==> config.mk <==
export PLATFORM = ihp-sg13g2
export DESIGN_NAME = pt2262_frame_encoder
export DESIGN_NICKNAME = d
export VERILOG_FILES = /design/src/rtl/pt2262_frame_encoder.sv
export SDC_FILE = /design/constraint.sdc
export NUM_CORES = 1
export LEC_CHECK = 0
export ABC_CLOCK_PERIOD_IN_PS = 2400
export BUFFER_PORTS_ARGS = -buffer_cell sg13g2_buf_2
export CORE_ASPECT_RATIO = 1.1
export CORE_UTILIZATION = 33
export DETAILED_ROUTE_END_ITERATION = 8
export SLEW_MARGIN = 5
export SYNTH_ARGS = -nofsm -noshare
export SYNTH_HDL_FRONTEND = slang
export SYNTH_SLANG_ARGS = --single-unit
==> constraint.sdc <==
create_clock -name INPUT_CLK -period 2.4 [get_ports INPUT_CLK]
set_clock_uncertainty 0.05 [all_clocks]
set_input_delay 0 -clock INPUT_CLK [delete_from_list [all_inputs] [get_ports INPUT_CLK]]
set_output_delay 0 -clock INPUT_CLK [all_outputs]
set_load 0.005 [all_outputs]
==> src/rtl/pt2262_frame_encoder.sv <==
// PT2262-style tri-state remote-control frame encoder.
// Emits CODE_TRITS code trits (32 alpha each) followed by a 128-alpha sync, repeating at least MIN_FRAMES times.
//
// state  | meaning
// -------+--------------------------------------------------
// S_IDLE | waiting for TX_EN on an alpha tick, DOUT low
// S_CODE | emitting code trit idx_q, alpha slot alpha_q (0..31)
// S_SYNC | emitting sync, alpha slot alpha_q (0..127)
module pt2262_frame_encoder #(
   parameter int CODE_TRITS = 12,
   parameter int MIN_FRAMES = 4
) (
   input  logic                    INPUT_CLK,
   input  logic                    RST,
   input  logic                    OSC_CLK_IN,
   input  logic                    TX_EN,
   input  logic [2*CODE_TRITS-1:0] CODE,
   output logic                    DOUT,
   output logic                    BUSY,
   output logic                    FRAME_DONE
);

   localparam int IW = (CODE_TRITS > 1) ? $clog2(CODE_TRITS) : 1;
   localparam int FW = $clog2(MIN_FRAMES + 1);
   localparam logic [IW-1:0] LAST_IDX = IW'(CODE_TRITS - 1);
   localparam logic [FW-1:0] FRM_SAT  = FW'(MIN_FRAMES);

   localparam logic [1:0] S_IDLE = 2'd0;
   localparam logic [1:0] S_CODE = 2'd1;
   localparam logic [1:0] S_SYNC = 2'd2;

   logic                    osc_dly_q;
   logic                    tick;
   logic [1:0]              state_q, state_d;
   logic [IW-1:0]           idx_q, idx_d;
   logic [6:0]              alpha_q, alpha_d;
   logic [FW-1:0]           frm_q, frm_d;
   logic [2*CODE_TRITS-1:0] shadow_q, shadow_d;
   logic                    dout_q, dout_d;
   logic                    busy_q;
   logic                    done_q, done_d;
   logic [1:0]              trit;

   assign tick = OSC_CLK_IN & ~osc_dly_q;

   always_comb begin
      state_d  = state_q;
      idx_d    = idx_q;
      alpha_d  = alpha_q;
      frm_d    = frm_q;
      shadow_d = shadow_q;
      done_d   = 1'b0;
      if (tick) begin
         case (state_q)
            S_IDLE: begin
               if (TX_EN) begin
                  shadow_d = CODE;
                  frm_d    = '0;
                  idx_d    = '0;
                  alpha_d  = '0;
                  state_d  = S_CODE;
               end
            end
            S_CODE: begin
               if (alpha_q == 7'd31) begin
                  alpha_d = '0;
                  if (idx_q == LAST_IDX) state_d = S_SYNC;
                  else                   idx_d   = idx_q + 1'b1;
               end else begin
                  alpha_d = alpha_q + 7'd1;
               end
            end
            S_SYNC: begin
               if (alpha_q == 7'd127) begin
                  done_d  = 1'b1;
                  alpha_d = '0;
                  idx_d   = '0;
                  if (frm_q != FRM_SAT) frm_d = frm_q + 1'b1;
                  // back-to-back restart: next frame begins on this same tick
                  if (TX_EN || (frm_d < FRM_SAT)) begin
                     shadow_d = CODE;
                     state_d  = S_CODE;
                  end else begin
                     state_d  = S_IDLE;
                  end
               end else begin
                  alpha_d = alpha_q + 7'd1;
               end
            end
            default: state_d = S_IDLE;
         endcase
      end
   end

   assign trit = shadow_d[{idx_d, 1'b0} +: 2];

   // DOUT reflects the slot held after this edge, so the first high appears on the entering tick
   always_comb begin
      dout_d = 1'b0;
      case (state_d)
         S_CODE: begin
            case (trit)
               2'b00:   dout_d = (alpha_d < 7'd4)  || ((alpha_d >= 7'd16) && (alpha_d < 7'd20));
               2'b11:   dout_d = (alpha_d < 7'd12) || ((alpha_d >= 7'd16) && (alpha_d < 7'd28));
               default: dout_d = (alpha_d < 7'd4)  || ((alpha_d >= 7'd16) && (alpha_d < 7'd28));
            endcase
         end
         S_SYNC:  dout_d = (alpha_d < 7'd4);
         default: dout_d = 1'b0;
      endcase
   end

   always_ff @(posedge INPUT_CLK or negedge RST) begin
      if (!RST) begin
         osc_dly_q <= 1'b1;
         state_q   <= S_IDLE;
         idx_q     <= '0;
         alpha_q   <= '0;
         frm_q     <= '0;
         shadow_q  <= '0;
         dout_q    <= 1'b0;
         busy_q    <= 1'b0;
         done_q    <= 1'b0;
      end else begin
         osc_dly_q <= OSC_CLK_IN;
         state_q   <= state_d;
         idx_q     <= idx_d;
         alpha_q   <= alpha_d;
         frm_q     <= frm_d;
         shadow_q  <= shadow_d;
         dout_q    <= dout_d;
         busy_q    <= (state_d != S_IDLE);
         done_q    <= done_d;
      end
   end

   assign DOUT       = dout_q;
   assign BUSY       = busy_q;
   assign FRAME_DONE = done_q;

endmodule

==> impl_metrics.py, run 1 <==
metrics = {
    "outcome": {
        "status": "completed",
    },
    "critical_path": {
        "critPathArrivalTime_ps": 2160,
        "cp-end-kind": "register",
        "path_cells": "nand4_1 > or2_1 > a221oi_1 > buf_1 > buf_1 > buf_1 > a221oi_1 > nand3b_1 > nand3_1 > a21o_1 > a221oi_1",
        "cpMaxStageDelayCell": "dfrbpq_1",
        "critPathMaxFanout": 7,
        "worstPathRequired_ps": 2440,
        "startpoint_type": "register",
        "slowest_delay_ps": 250,
        "criticalPathCategory": "register to register",
    },
    "timing": {
        "final-setup-viol-count": 0,
        "rsz0062_at_grt": "false",
        "drv_fanout": 0,
        "fmax_mhz": 471.1,
        "hold_viol": 0,
        "drv_slew": 0,
        "period_needed_ps": 2123,
        "finalCritPeriodShare": 0.8844,
        "relSlewSlack": 0.8624,
        "worst_pin_slew_ps": 344.9,
        "setup_tns_ps": 0,
    },
    "global_route": {
        "grt_max_degree": 9,
        "grt-ovfl-total": 0,
        "grt_use_total": 0.05118,
        "grt_pass1_wl_um": 12900,
        "antenna_found_initial": 0,
        "grt_pass1_vias": 2014,
    },
    "cts": {
        "hold_buffers": 26,
        "clock_sinks": 44,
        "cts_root_buf": "buf_4",
        "clk_pin_slew_worst_paths_ps": 50,
        "cts_buffer_depth": 2,
        "cts_setup_buffers": 0,
        "cts_tree": "built",
        "h-tree-depth": 3,
        "clock_latency_ps": 230,
        "cts_buffers": 9,
        "cts_resized": 0,
    },
    "finish": {
        "final_nets": 333,
        "final_core_utilization": 0.4046,
        "antenna_cells": 0,
        "synthToLayoutAreaGrowth_pct": 19.12,
        "fillers": 771,
        "drive_gt1_frac": 0.1433,
    },
    "routing": {
        "first_iter_violations": 85,
        "drt-metal2-wl_um": 4378,
        "wl_metal4_um": 141,
        "drc_errors": 0,
        "dr.pass1.iters": 4,
        "wirelength_um": 7901,
        "route.metal3.wl_um": 3380,
        "final_antenna_net_count": 0,
        "viasPerCell": 6.257,
        "avgRoutedWirePerCell_um": 25.74,
        "num_vias": 1921,
    },
    "synthesis": {
        "synth_cell_type_count": 34,
        "yosysWarnings": 1,
        "ys_ff_latch": 44,
        "syn_avg_cell_area_sq_um": 18.94,
        "synth_cells": 229,
        "syn_nets": 257,
        "ys_seq_area_frac": 0.4971,
        "synth_area_leaders": "dfrbpq_1 50%, mux2_1 12%, o21ai_1 4.8%",
        "synth-main-ff-cell": "dfrbpq_1",
        "synth_common_cells": "44 x dfrbpq_1, 28 x mux2_1, 23 x o21ai_1, 15 x inv_1, 14 x nand2_1",
        "synth_top_cell_area_share": 0.4971,
        "syn-cell-area_sq_um": 4336,
        "yosysMostFrequentCell": "dfrbpq_1",
        "synth_top_area_cell": "dfrbpq_1",
    },
    "power_and_ir_drop": {
        "power_frac_clock": 0.207,
        "seq_power_share": 0.691,
        "powerDensity_nw_per_um2": 290.9,
        "internal_power_uw": 1248,
        "power_frac_comb": 0.103,
        "sw_frac_of_total": 0.1694,
        "ir_drop_mv": 2.037,
        "p_switching_uw": 254.6,
        "p_leak_uw": 0.5044,
    },
    "placed_design": {
        "hpwl_um": 5910,
        "io_buffers": 30,
        "globalplace.congestion": 0.4905,
    },
    "die": {
        "core_area_sq_um": 12770,
        "die_y_um": 155.2,
        "num_rows": 31,
        "die-area_sq_um": 22400,
        "nWellTaps": 0,
        "start_util": 0.3396,
        "die_w_um": 144.3,
        "pin_count": 31,
    },
    "run": {
        "drv_cap": 0,
    },
    "worst_hold_path": {
        "hold_class": "input port to register",
    },
}
power groups by stage:
stage | combinational (uW) | sequential [uW] | clock [uW]
floorplan | 80.0 | 1050 | 0
global placement | 126 | 1050 | 0
detailed placement | 127 | 1050 | 0
CTS | 154 | 1040 | 318
global route | 173 | 1040 | 349
finish | 154 | 1040 | 311
worst paths after layout:
| kind | startpoint | end | slack (ps) | cells past startpoint |
|---|---|---|---|---|
| max in group asynchronous | RST | alpha_q[5] | 1460 | 4 |
| setup reg to reg | alpha_q[0] | DOUT | 280 | 11 |
| hold / removal | TX_EN | state_q[0] | 170 | 5 |
| setup / recovery | alpha_q[0] | DOUT | 280 | 11 |
| min in group asynchronous | RST | shadow_q[15] | 320 | 2 |
| hold reg to reg | shadow_q[1] | shadow_q[1] | 270 | 2 |
stage by stage:
| step | cell area (sq um) | hold slack (ps) | power, uW | worst slack [ps] | std cells |
|---|---|---|---|---|---|
| after floorplan | 4336 | 0.8382 | 1126 | 588.1 | 229 |
| after global placement | 4589 | 83.68 | 1174 | 377.9 | 268 |
| after detailed placement | 4589 | 84.94 | 1178 | 305.8 | 268 |
| after CTS | 5166 | 160.7 | 1508 | 281.3 | 307 |
| after global routing | 5166 | 186.9 | 1563 | 92.51 | 307 |
| final | 5166 | 165.2 | 1503 | 277.5 | 307 |
flip-flops by register name, indices dropped and copies added (netlist names), 2 cells and up:
register  count
frm_q         3
idx_q         4
shadow_q     24
state_q       2
alpha_q       7
layout make-up:
class | instances | area (sq um) | share of cell area
Timing Repair Buffer | 71 | 805.6 | 0.1560
Multi-Input combinational cell | 163 | 1963 | 0.3800
Inverter | 16 | 88.91 | 0.01721
Sequential cell | 44 | 2156 | 0.4173
Clock inverter | 4 | 21.77 | 0.004215
Clock buffer | 9 | 130.6 | 0.02529
cell usage in the layout (no fill, tap or decap), types with 9 or more instances in the layout:
master and instances:
dfrbpq_1 44, buf_2 30, mux2_1 28, dlygate4sd3_1 26, o21ai_1 23, inv_1 19, buf_1 15, nand2_1 14
nor2_1 11, a21oi_1 10, buf_4 9
critical path, delay by kind of cell (launching register included):
kind                   cells  cell delay (ps)
AO/OA/AOI/OAI              4              570
buffers and inverters      3              590
flip-flops                 1              250
AND/OR/NAND/NOR            4              530
layer usage:
| layer | track usage | share of wire | vias up |
|---|---|---|---|
| Metal1 | - | - | 1019 |
| Metal2 | 0.1311 | 0.55 | 875 |
| Metal3 | 0.08050 | 0.43 | 27 |
| Metal4 | 0 | 0.018 | 0 |
| Metal5 | 0 | 0 | - |
cell families (layout without fill, tap and decap cells):
| family | after synthesis | after routing | share of synthesized area |
|---|---|---|---|
| buffers and inverters | 22 | 100 | 0.05021 |
| and+or+nand+nor | 78 | 78 | 0.1695 |
| AOI/OAI and AO/OA | 50 | 50 | 0.1196 |
| DFF | 44 | 44 | 0.4971 |
| xor gates and xnor gates | 2 | 2 | 0.006695 |
| muxes | 33 | 33 | 0.1569 |
Note: power is estimated with default switching activity, not from simulation.
==> inputs of run 2 (changes only) <==
BUFFER_PORTS_ARGS = -buffer_cell sg13g2_buf_4   (was -buffer_cell sg13g2_buf_2)
CAP_MARGIN = 20   (was not set)
==> run 2 against run 1 <==
  * Critical path depth is the same
  * First-iteration DRC count shrank 1.2%
  * Register-to-register slack is essentially flat
  * Die area is the same
  * Sequential cell count is the same
  * Via count shrank 0.52%
  * Sequential share of layout area shrank 1.3 points
  * Largest cell class unchanged
==> impl_metrics.py, run 2 (synthesis gave the netlist of run 1 again) <==
metrics = {
    "finish": {
        "final_nets": 333,
        "final_cell_mix": "44 x dfrbpq_1, 39 x buf_4, 28 x mux2_1",
        "largest_register_ff_count": 24,
        "antenna_cells": 0,
        "top_regs": "shadow_q x24, alpha_q x7, idx_q x4",
        "final_common_cell": "dfrbpq_1",
        "drive_gt1_frac": 0.1498,
        "top_register": "shadow_q",
        "synthToLayoutAreaGrowth_pct": 22.97,
    },
    "die": {
        "num_rows": 31,
        "die_y_um": 155.2,
        "pin_count": 31,
        "die-area_sq_um": 22400,
        "die_w_um": 144.3,
        "core_area_sq_um": 12770,
        "start_util": 0.3396,
        "nWellTaps": 0,
    },
    "placed_design": {
        "pre_cts_ws_ps": 295.8,
        "io_buffers": 30,
        "hpwl_um": 5821,
        "globalplace.congestion": 0.4848,
    },
    "timing": {
        "final-setup-viol-count": 0,
        "worst_pin_slew_ps": 309.8,
        "setup_tns_ps": 0,
        "relSlewSlack": 0.8764,
        "drv_slew": 0,
        "rsz0062_at_grt": "false",
        "period_needed_ps": 2128,
        "setup_ws_ps": 271.6,
        "fmax_mhz": 469.8,
        "finalCritPeriodShare": 0.8868,
        "hold_viol": 0,
        "drv_fanout": 0,
    },
    "routing": {
        "first_iter_violations": 84,
        "drc_errors": 0,
        "dr.pass1.iters": 4,
        "final_antenna_net_count": 0,
        "num_vias": 1911,
        "wirelength_um": 7421,
        "avgRoutedWirePerCell_um": 24.17,
        "viasPerCell": 6.225,
    },
    "critical_path": {
        "critPathArrivalTime_ps": 2160,
        "cp-end-kind": "register",
        "reg2reg_to": "DOUT",
        "criticalPathCategory": "register to register",
        "worstPathRequired_ps": 2430,
        "startpoint_type": "register",
        "critPathMaxFanout": 7,
        "reg2reg_from": "alpha_q[0]",
        "rrSetupSlack_ps": 270,
        "reg2reg_depth": 11,
    },
    "global_route": {
        "metal2_usage": 0.1229,
        "grtUsagemetal4": 0,
        "grt_pass1_vias": 1978,
        "grt_max_degree": 9,
        "busiest_layer": "Metal2",
        "metal3_usage": 0.07588,
        "grt_pass1_wl_um": 12150,
        "grt_use_total": 0.04811,
        "antenna_found_initial": 0,
        "grt-ovfl-total": 0,
    },
    "power_and_ir_drop": {
        "seq_power_share": 0.691,
        "p_leak_uw": 0.4950,
        "internal_power_uw": 1259,
        "p_switching_uw": 241.1,
        "powerDensity_nw_per_um2": 281.5,
        "power_frac_clock": 0.200,
        "power_frac_comb": 0.109,
        "ir_drop_mv": 2.049,
        "sw_frac_of_total": 0.1606,
    },
    "cts": {
        "cts_buffers": 9,
        "cts_buffer_depth": 2,
        "clock_latency_ps": 230,
        "cts_tree": "built",
        "cts_setup_buffers": 0,
        "cts_root_buf": "buf_4",
        "clock_sinks": 44,
        "clk_pin_slew_worst_paths_ps": 40,
        "h-tree-depth": 3,
    },
    "worst_hold_path": {
        "hold_depth": 5,
        "min_from": "TX_EN",
        "hold_class": "input port to register",
        "hold_path_end": "state_q[0]",
    },
    "outcome": {
        "status": "completed",
    },
    "run": {
        "drv_cap": 0,
    },
}
## run 2: layout make-up
class,instances,area (sq um)
multi-input cells,163,1963
fillers,790,7435
clock inverters,4,21.77
flip-flops and latches,44,2156
inverters,16,88.91
repair buffers,71,972.5
clock buffers,9,130.6
## run 2: through the flow
step / hold WS (ps) / std cells / utilization / area (sq um) / power, uW
after detailed placement: 86.34 / 268 / 0.3725 / 4756 / 1187
after global placement: 82.54 / 268 / 0.3725 / 4756 / 1184
after CTS: 174.7 / 307 / 0.4177 / 5333 / 1512
after global routing: 202.9 / 307 / 0.4177 / 5333 / 1562
after floorplan: 0.8382 / 229 / - / 4336 / 1126
final: 169.8 / 307 / 0.4177 / 5333 / 1501
## run 2: critical path, stage by stage (launching register included)
cell and delay (ps):
dfrbpq_1 240, nand4_1 230, or2_1 200, a221oi_1 160, buf_2 140, buf_1 170
buf_1 200, a221oi_1 140, nand3b_1 70, nand3_1 100, a21o_1 140, a221oi_1 140
## run 2: power groups by stage
stage / clock network [uW] / logic [uW] / registers [uW]
finish: 300 / 164 / 1040
global route: 339 / 184 / 1040
CTS: 310 / 165 / 1040
floorplan: 0 / 80.0 / 1050
global placement: 0 / 136 / 1050
detailed placement: 0 / 137 / 1050
## run 2: metal layers
metal	vias up	wire length [um]
Metal2	859	4057
Metal5	-	0
Metal4	0	124
Metal1	1018	-
Metal3	34	3239
## run 2: worst max path at each step
stage / startpoint / endpoint / slack, ps
6_report: alpha_q[0] / DOUT / 270
2_1_floorplan: alpha_q[0] / DOUT / 590
3_3_place_gp: alpha_q[0] / DOUT / 360
5_1_grt: alpha_q[0] / DOUT / 70
4_1_cts: alpha_q[0] / DOUT / 280
3_5_place_dp: alpha_q[0] / DOUT / 300
## run 2: timing repair
| action | in CTS | in global routing |
|---|---|---|
| hold endpoints to repair | 27 | 0 |
| gates resized for setup | 0 | 0 |
| hold buffers | 26 | 0 |
==> inputs of run 3 (changes only) <==
CORE_UTILIZATION = 45   (was 33)
PLACE_DENSITY = 0.66   (was not set)
==> run 3 against run 2 <==
  * Combinational power is essentially flat
  * Critical path depth is the same
  * Routed wire length grew 4.3%
  * Die area shrank 21%
  * Clock power is essentially flat
  * Register-to-register slack gained 60 ps
  * Worst setup slack gained 63 ps
  * Sequential share of layout area is essentially flat
  * Non-clock buffer count is the same
  * Worst hold slack gained 24 ps
  * Cell area is essentially flat
  * Sequential cell count is the same
  * Largest cell class unchanged
  * Largest power group unchanged
  * Highest routed layer unchanged
==> impl_metrics.py, run 3 (synthesis gave the netlist of run 1 again) <==
metrics = {
    "outcome": {
        "status": "completed",
    },
    "critical_path": {
        "critPathMaxFanout": 8,
        "rrSetupSlack_ps": 330,
        "critPathArrivalTime_ps": 2120,
        "reg2reg_to": "DOUT",
        "criticalPathCategory": "register to register",
        "worstPathRequired_ps": 2460,
        "reg2reg_depth": 11,
        "path_cells": "nand4_1 > or2_1 > a221oi_1 > buf_1 > buf_1 > or4_1 > nand3_1 > mux2_1 > a221oi_1 > a21o_1 > a221oi_1",
        "cpMaxStageDelayCell": "dfrbpq_1",
        "crit_end": "DOUT",
        "startpoint_type": "register",
        "cp_common_cell": "a221oi_1",
        "reg2reg_from": "alpha_q[0]",
        "crit_start": "alpha_q[0]",
        "cp-end-kind": "register",
        "slowest_delay_ps": 240,
    },
    "power_and_ir_drop": {
        "power_frac_comb": 0.110,
        "sw_frac_of_total": 0.1629,
        "p_switching_uw": 245.1,
        "internal_power_uw": 1259,
        "seq_power_share": 0.690,
        "ir_drop_mv": 3.083,
        "powerDensity_nw_per_um2": 282.4,
        "p_leak_uw": 0.2718,
        "power_frac_clock": 0.201,
    },
    "die": {
        "num_rows": 26,
        "pin_count": 31,
        "die_y_um": 138.0,
        "core_area_sq_um": 9152,
        "die_w_um": 128.6,
        "start_util": 0.4738,
        "nWellTaps": 0,
        "die-area_sq_um": 17740,
    },
    "global_route": {
        "grt_pass1_wl_um": 12350,
        "grt-ovfl-total": 0,
        "antenna_found_initial": 0,
        "grt_use_total": 0.06362,
        "grt_max_degree": 9,
        "grt_pass1_vias": 1902,
    },
    "cts": {
        "cts_tree": "built",
        "cts_resized": 0,
        "cts_buffer_depth": 2,
        "clk_pin_slew_worst_paths_ps": 40,
        "h-tree-depth": 3,
        "clock_latency_ps": 230,
        "cts_buffers": 9,
        "clock_sinks": 44,
        "cts_root_buf": "buf_4",
    },
    "finish": {
        "drive_gt1_frac": 0.1433,
        "top_regs": "shadow_q x24, alpha_q x7, idx_q x4",
        "final_core_utilization": 0.5823,
        "register_area_sq_um": 2156,
        "top_register": "shadow_q",
        "antenna_cells": 0,
        "final_nets": 333,
        "largest_register_ff_count": 24,
        "final_common_cell": "dfrbpq_1",
        "fillers": 488,
        "multi_input_area_sq_um": 1963,
        "final_cell_mix": "44 x dfrbpq_1, 39 x buf_4, 28 x mux2_1",
        "synthToLayoutAreaGrowth_pct": 22.89,
    },
    "routing": {
        "final_antenna_net_count": 0,
        "drt-metal2-wl_um": 4499,
        "num_vias": 1900,
        "viasPerCell": 6.189,
        "avgRoutedWirePerCell_um": 25.21,
        "route.metal3.wl_um": 3039,
        "wirelength_um": 7739,
        "wl_metal4_um": 199,
        "first_iter_violations": 157,
        "drc_errors": 0,
        "dr.pass1.iters": 4,
    },
    "timing": {
        "relSlewSlack": 0.8790,
        "finalCritPeriodShare": 0.8607,
        "worst_pin_slew_ps": 303.5,
        "fmax_mhz": 484.1,
        "period_needed_ps": 2066,
        "drv_fanout": 0,
        "drv_slew": 0,
        "hold_viol": 0,
        "rsz0062_at_grt": "false",
        "final-setup-viol-count": 0,
        "setup_tns_ps": 0,
    },
    "placed_design": {
        "globalplace.congestion": 0.4945,
        "hpwl_um": 5832,
        "io_buffers": 30,
    },
    "run": {
        "drv_cap": 0,
    },
    "worst_hold_path": {
        "hold_class": "input port to register",
    },
}
==> run 3: layer usage <==
layer   vias to the layer above  track usage  part of all wire
Metal5                        -            0                 0
Metal4                        0            0             0.026
Metal3                       33      0.08675              0.39
Metal2                      845       0.1764              0.58
Metal1                     1022            -                 -
==> run 3: cell type report <==
cell class              instances  area share
flip-flops and latches         44      0.4045
multi-input cells             163      0.3684
repair buffers                 71      0.1818
clock buffers                   9     0.02451
inverters                      16     0.01668
clock inverters                 4    0.004086
==> run 3: stage by stage <==
stage               std cells  setup WS [ps]  cell area, sq um  power [uW]  hold slack, ps
finish                    307          334.4              5329        1505           194.3
global route              307          120.9              5329        1558           205.1
CTS                       307          321.2              5329        1512           196.4
detailed placement        268          339.5              4752        1188           88.88
global placement          268          395.7              4752        1184           85.71
floorplan                 229          588.1              4336        1126          0.8382
==> run 3: worst min path at each step <==
stage	slack [ps]	startpoint	depth (start not counted)	to
final	190	TX_EN	5	state_q[0]
after detailed placement	90	OSC_CLK_IN	2	osc_dly_q
after global routing	210	OSC_CLK_IN	3	osc_dly_q
after floorplan	0.8	OSC_CLK_IN	1	osc_dly_q
after global placement	90	OSC_CLK_IN	2	osc_dly_q
after CTS	200	TX_EN	5	state_q[0]
==> run 3: worst max-delay path: cells and delay by family (launching register included) <==
family / cells / cell delay [ps]
and+or+nand+nor: 4 / 630
AOI/OAI and AO/OA: 4 / 460
buffers and inverters: 2 / 410
DFF: 1 / 240
muxes: 1 / 140
==> run 3: repair_timing <==
action                    CTS  global route
hold buffers               26             0
hold endpoints to repair   30             0
setup buffers               0             0
==> run 3: power groups by stage <==
| stage | Clock [uW] | Combinational [uW] | Sequential (uW) |
|---|---|---|---|
| floorplan | 0 | 80.0 | 1050 |
| global placement | 0 | 136 | 1050 |
| detailed placement | 0 | 138 | 1050 |
| CTS | 310 | 165 | 1040 |
| global route | 339 | 181 | 1040 |
| finish | 302 | 165 | 1040 |
